<file path="src/rtl/rf_defs_pkg.sv">
// ---------------------------------------------------------------------------
// rf_defs_pkg
// Shared register-file definitions for the GPR bank read path.
//   REG_ZERO / REG_SP / REG_RA : architecturally special register indices
//   SP_RESET_DEFAULT           : power-on value of the stack pointer ($29)
//   RF_DEPTH / RF_IDX_W        : number of entries and index width
//   rf_writable()              : true for any index that accepts writes
// ---------------------------------------------------------------------------
package rf_defs_pkg;

    localparam int          RF_DEPTH         = 32;
    localparam int          RF_IDX_W         = 5;
    localparam int          SP_RESET_DEFAULT = 227;

    localparam logic [4:0]  REG_ZERO = 5'd0;
    localparam logic [4:0]  REG_SP   = 5'd29;
    localparam logic [4:0]  REG_RA   = 5'd31;

    // $0 is hard-wired to zero; every other index is a real storage entry.
    function automatic logic rf_writable(input logic [RF_IDX_W-1:0] idx);
        return idx != REG_ZERO;
    endfunction

endpackage

</file>
<file path="src/rtl/operand_latch.sv">
// ---------------------------------------------------------------------------
// operand_latch
// DATA_W-wide operand register with load enable, used for the A and B
// operand latches that sit between the register bank and the ALU muxes.
// Ports:
//   clk   in   1       clock, rising edge
//   rst   in   1       asynchronous active-high reset, clears q to 0
//   load  in   1       capture d at the next rising edge; otherwise hold
//   d     in   DATA_W  value to capture
//   q     out  DATA_W  registered value
// ---------------------------------------------------------------------------
module operand_latch #(
    parameter int DATA_W = 32
) (
    input  logic              clk,
    input  logic              rst,
    input  logic              load,
    input  logic [DATA_W-1:0] d,
    output logic [DATA_W-1:0] q
);

    always_ff @(posedge clk or posedge rst) begin
        if (rst) begin
            q <= '0;
        end else if (load) begin
            q <= d;
        end
    end

endmodule

</file>
<file path="src/rtl/register_bank_read.sv">
// ---------------------------------------------------------------------------
// register_bank_read
// 32-entry general-purpose register bank for the multicycle datapath: one
// write port (index from the write-register select mux), two combinational
// read ports (rs / rt) and the registered A/B operand latches.
// Optional feature macro: RF_BYPASS_EN
//   defined   - a write to the index being read appears on ReadDataN in the
//               same cycle, so a same-edge ALoad/BLoad captures the new value
//   undefined - reads show the old contents until the edge after the write
// Ports:
//   clk        in   1       clock, rising edge
//   reset      in   1       asynchronous active-high reset
//   RegWrite   in   1       write strobe
//   WriteReg   in   5       write index ($0 writes are dropped)
//   WriteData  in   DATA_W  write data
//   ReadReg1   in   5       read index, port 1 (rs)
//   ReadReg2   in   5       read index, port 2 (rt)
//   ALoad      in   1       load A_out from ReadData1
//   BLoad      in   1       load B_out from ReadData2
//   ReadData1  out  DATA_W  combinational read, port 1
//   ReadData2  out  DATA_W  combinational read, port 2
//   A_out      out  DATA_W  operand latch A
//   B_out      out  DATA_W  operand latch B
// ---------------------------------------------------------------------------
module register_bank_read
    import rf_defs_pkg::*;
#(
    parameter int              DATA_W   = 32,
    parameter logic [DATA_W-1:0] SP_RESET = DATA_W'(SP_RESET_DEFAULT)
) (
    input  logic                clk,
    input  logic                reset,
    input  logic                RegWrite,
    input  logic [RF_IDX_W-1:0] WriteReg,
    input  logic [DATA_W-1:0]   WriteData,
    input  logic [RF_IDX_W-1:0] ReadReg1,
    input  logic [RF_IDX_W-1:0] ReadReg2,
    input  logic                ALoad,
    input  logic                BLoad,
    output logic [DATA_W-1:0]   ReadData1,
    output logic [DATA_W-1:0]   ReadData2,
    output logic [DATA_W-1:0]   A_out,
    output logic [DATA_W-1:0]   B_out
);

    logic [DATA_W-1:0] regs [RF_DEPTH];
    logic              wr_en;

    assign wr_en = RegWrite && rf_writable(WriteReg);

    // Storage: reset forces the whole bank, so a write in flight is lost.
    always_ff @(posedge clk or posedge reset) begin
        if (reset) begin
            for (int i = 0; i < RF_DEPTH; i++) begin
                regs[i] <= (RF_IDX_W'(i) == REG_SP) ? SP_RESET : '0;
            end
        end else if (wr_en) begin
            regs[WriteReg] <= WriteData;
        end
    end

    // Read ports: $0 reads as zero regardless of array contents.
    always_comb begin
        ReadData1 = '0;
        ReadData2 = '0;
        if (ReadReg1 != REG_ZERO) begin
            ReadData1 = regs[ReadReg1];
        end
        if (ReadReg2 != REG_ZERO) begin
            ReadData2 = regs[ReadReg2];
        end
`ifdef RF_BYPASS_EN
        // Write-through: wr_en already excludes $0, so the zero rule holds.
        if (wr_en && (WriteReg == ReadReg1)) begin
            ReadData1 = WriteData;
        end
        if (wr_en && (WriteReg == ReadReg2)) begin
            ReadData2 = WriteData;
        end
`endif
    end

    operand_latch #(.DATA_W(DATA_W)) u_a_latch (
        .clk  (clk),
        .rst  (reset),
        .load (ALoad),
        .d    (ReadData1),
        .q    (A_out)
    );

    operand_latch #(.DATA_W(DATA_W)) u_b_latch (
        .clk  (clk),
        .rst  (reset),
        .load (BLoad),
        .d    (ReadData2),
        .q    (B_out)
    );

endmodule
</file>
<file path="config.mk">
export PLATFORM = ihp-sg13g2
export DESIGN_NAME = register_bank_read
export DESIGN_NICKNAME = d
export VERILOG_FILES = /design/src/rtl/rf_defs_pkg.sv /design/src/rtl/operand_latch.sv /design/src/rtl/register_bank_read.sv
export SDC_FILE = /design/constraint.sdc
export NUM_CORES = 2
export LEC_CHECK = 0
export BUFFER_PORTS_ARGS = -buffer_cell sg13g2_buf_2
export CAP_MARGIN = 25
export CORE_UTILIZATION = 60
export CTS_BUF_LIST = sg13g2_buf_4
export DETAILED_ROUTE_END_ITERATION = 8
export PLACE_DENSITY_LB_ADDON = 0.3
export SLEW_MARGIN = 40
export SYNTH_ARGS = -nofsm -noshare
export SYNTH_HDL_FRONTEND = slang
export SYNTH_SLANG_ARGS = --single-unit
</file>
<file path="constraint.sdc">
create_clock -name clk -period 22.3 [get_ports clk]
set_input_delay 1.115 -clock clk [delete_from_list [all_inputs] [get_ports clk]]
set_output_delay 1.115 -clock clk [all_outputs]
set_load 0.005 [all_outputs]
</file>
==> metrics.md <==
| Metric | Value |
|---|---|
| Category of the worst setup path launch point | input port |
| Final cell utilization of the core | 63.1% |
| DRC marker count from the first detailed-route iteration | 3767 |
| Synthesized net count | 4566 |
| Routability congestion estimate | 0.544 |
| Crit path buf inv count | 11 |
| Number of global-route vias before repair | 41200 |
| Metal3 Routed Length | 113000 um |
| CP max FO | 8 |
| Via density | 7.98 |
| Run status | finished, violations left |
| End point of the critical path | ReadData2[14] |
| Post-route Metal2 wirelength | 122000 um |
| CTS resizes | 0 |
| Number of library cell types mapped by synthesis | 34 |
| I/O pin count | 180 |
| Core Footprint | 173000 um2 |
| Stages on the worst setup path | 15 |
| Number of antenna violations at the first check in global routing | 5 |
| Worst setup path category | in -> out |
| Relative max-transition margin | 54.5% |
| Netlist Area Pre-Place | 105000 um2 |
| Share of cells above drive strength 1 | 9.14% |
| Number of max-cap violations | 0 |
| Critical-path cell with the highest stage delay | sg13g2_buf_1 |
| Clock period minus worst slack | 5.44 ns |
| Number of H-tree levels | 5 |
| Critical path capture point type | primary output |
| Period utilization | 24.4% |
| Number of sinks on the clock net | 1056 |
| Violated checks | fanout limit |
| Total detailed-routing wirelength | 258000 um |
| Core Rows | 110 |
| Initial Util | 60.3% |
| Post-DRT Antenna Nets | 0 |
| Floorplan die area | 205000 um2 |
| Worst Hold Launch | regs[65]$_DFFE_PP1P_ |
| Highest clock rate | 184 MHz |
| Number of hold-repair buffers added at the cts stage | 0 |
| Post-Layout Cell Count | 5299 |
| Area added between synthesis and finish | 4.56% |
| Setup bufs post-CTS | 0 |
| Busiest layer in global routing | Metal2 |
| Net total in the final layout | 5224 |
| Vertical extent of the die | 453 um |
| Placed instance count | 4937 |
| Reg2reg start | regs[304]$_DFFE_PP0P_ |
| Overall Global Routing Usage | 15.8% |
| Sequential fraction of the synthesis area | 49.5% |
| Logic depth of the worst register-to-register path | 6 |
| Final slew viol count | 0 |
| Number of instances in the synthesized netlist | 4514 |
| GRT Residual Overflow | 0 |
| RSZ-0062 raised after global routing | false |
| Maximum vdd drop | 0.699 mV |
| First-pass GRT wire length | 363000 um |
| Filler cell count | 7973 |
| Clock tree from TritonCTS | built |
| Dominant delay contributor by cell family on the critical path | buffers and inverters |
| Die Span X | 453 um |
| Yosys warning total | 1 |
| Power per cell area | 44.2 nW/um2 |
| CP arrival | 4.33 ns |
| Number of tapcells | 0 |
| Worst Hold Margin | 0.289 ns |
| Critical Path RT | 21.19 ns |
| Vias | 42300 |
| Setup skew after layout | 0.0226 ns |
| Wire per inst | 48.7 um |
| Half-perimeter wire length after detailed placement | 194000 um |
| Port Buffers | 179 |
| Later-pin clock latency in the skew report | 0.66 ns |
| CTS Buffer Depth | 4 |
| WL Metal4 | 21800 um |
| Cell with the most instances on the worst path | sg13g2_buf_1 |
| Clock buffer count from CTS | 233 |
| Pins over their fanout limit | 1 |
| Initial DRT Pass Iterations | 7 |
| Crit Reg-Reg Endpoint | u_b_latch.q[16]$_DFFE_PP0P_ |
| Setup violation total in the final timing report | 0 |
| Fraction of Metal3 tracks used by global routing | 24.9% |
| Largest stage delay on the critical path | 0.33 ns |
| Cell Chain, Critical Path | buf_2 > buf_1 > buf_1 > buf_1 > buf_1 > buf_1 > buf_1 > buf_1 > buf_1 > buf_1 > mux4_1 > a22oi_1 > and3_1 > a21oi_2 > buf_2 |
| Reg-to-reg setup timing slack | 20.74 ns |
| Metal2 global-route usage | 37.2% |
| Clk Tree Root Cell | sg13g2_buf_4 |
| Start point of the critical path | ReadReg2[1] |
| Classification of the worst-slack hold path | reg -> reg |
| Fin. Hold Viols | 0 |
| Leakage power summed over all cells | 4720 nW |
| DRC violation count after routing | 0 |
| Largest net degree at the start of global routing | 17 |
| Flip-flop and latch count after synthesis | 1056 |
| Final sum of negative setup slack | 0 ns |
| Metal4 Track Usage GR | 2.09% |
| Transition at the pin with the smallest max-transition slack | 1.14 ns |
| Mean Syn Cell Area | 23.2 um2 |
| Clock Pin Slew Worst Setup and Hold Paths | 0.05 ns |
==> Yosys cell counts (all sizes together) <==
| cell | number | area (um2) |
|---|---|---|
| nand2 | 71 | 515 |
| o21ai | 223 | 2020 |
| dfrbpq | 1056 | 51700 |
| nor2b | 22 | 207 |
| or4 | 1 | 14.5 |
| a22oi | 219 | 2380 |
| a21o | 30 | 381 |
| mux4 | 251 | 9560 |
| nand3b | 4 | 50.8 |
| nand4 | 53 | 577 |
| nand2b | 246 | 2230 |
| nand3 | 134 | 1220 |
| nor2 | 113 | 831 |
| and2 | 10 | 90.7 |
| nor4 | 28 | 305 |
| a221oi | 57 | 827 |
| mux2 | 1280 | 23200 |
| a21oi | 55 | 548 |
| nor3 | 28 | 254 |
| or2 | 53 | 481 |
| and3 | 18 | 229 |
| inv | 25 | 158 |
| buf | 537 | 6770 |
==> placed cells by master (no fill, tap or decap), drive strengths merged, types with 28 or more instances in the layout <==
cell type	instances
mux2	1280
nor4	28
o21ai	223
nand2	71
nor3	28
mux4	251
a22oi	219
dfrbpq	1056
nand4	53
nand2b	246
nor2	113
inv	142
nand3	134
a21oi	55
or2	53
a21o	30
buf	1201
a221oi	57
==> routing by layer <==
layer / up-vias / part of all wire, %
Metal1: 19200 / -
Metal2: 20700 / 47
Metal3: 2304 / 44
Metal4: 65 / 8.4
Metal5: - / 0.17
==> through the flow <==
stage / power, mW / setup slack (ns) / instance area [um2]
2_1_floorplan: 3.91 / 3.30 / 105000
3_3_place_gp: 3.92 / 16.96 / 105000
3_5_place_dp: 3.94 / 16.93 / 105000
4_1_cts: 4.80 / 16.94 / 109000
5_1_grt: 4.97 / 16.69 / 109000
6_report: 4.84 / 16.86 / 109000
==> power by group <==
group          internal, mW  total, mW  switching (mW)
clock                 0.417      0.910           0.489
combinational         0.413      0.709           0.296
sequential             3.03       3.22           0.191
==> cell type report <==
type	count	area [um2]	area share, %
Antenna cell	4	21.8	0.0199
Clock inverter	117	722	0.660
Inverter	25	158	0.144
Timing Repair Buffer	960	7290	6.67
Multi-Input combinational cell	2896	46000	42.0
Sequential cell	1056	51700	47.3
Clock buffer	241	3500	3.20
==> kinds of logic after synthesis <==
family | after synthesis | synth area share [%]
DFF | 1056 | 49.5
AOI/OAI and AO/OA | 584 | 5.88
muxes | 1531 | 31.3
and+or+nand+nor | 781 | 6.69
buffers and inverters | 562 | 6.62
==> worst register-to-register path, stage delays in order, from the launching register on <==
cell and delay [ns]:
sg13g2_dfrbpq_1 0.21, sg13g2_mux4_1 0.21, sg13g2_nor2_1 0.07, sg13g2_nor4_1 0.06
sg13g2_nor4_1 0.43, sg13g2_nor2_1 0.31, sg13g2_mux2_1 0.17
==> worst min-delay path by stage <==
stage	end	cells past startpoint
floorplan	regs[64]$_DFFE_PP1P_	2
global placement	regs[65]$_DFFE_PP1P_	2
detailed placement	regs[65]$_DFFE_PP1P_	2
CTS	regs[65]$_DFFE_PP1P_	2
global route	regs[65]$_DFFE_PP1P_	2
finish	regs[65]$_DFFE_PP1P_	2
==> registers in the layout, indices dropped and copies added, names as in the netlist <==
| signal | flops |
|---|---|
| regs | 992 |
| u_a_latch.q | 32 |
| u_b_latch.q | 32 |
Note: power is estimated with default switching activity, not from simulation.
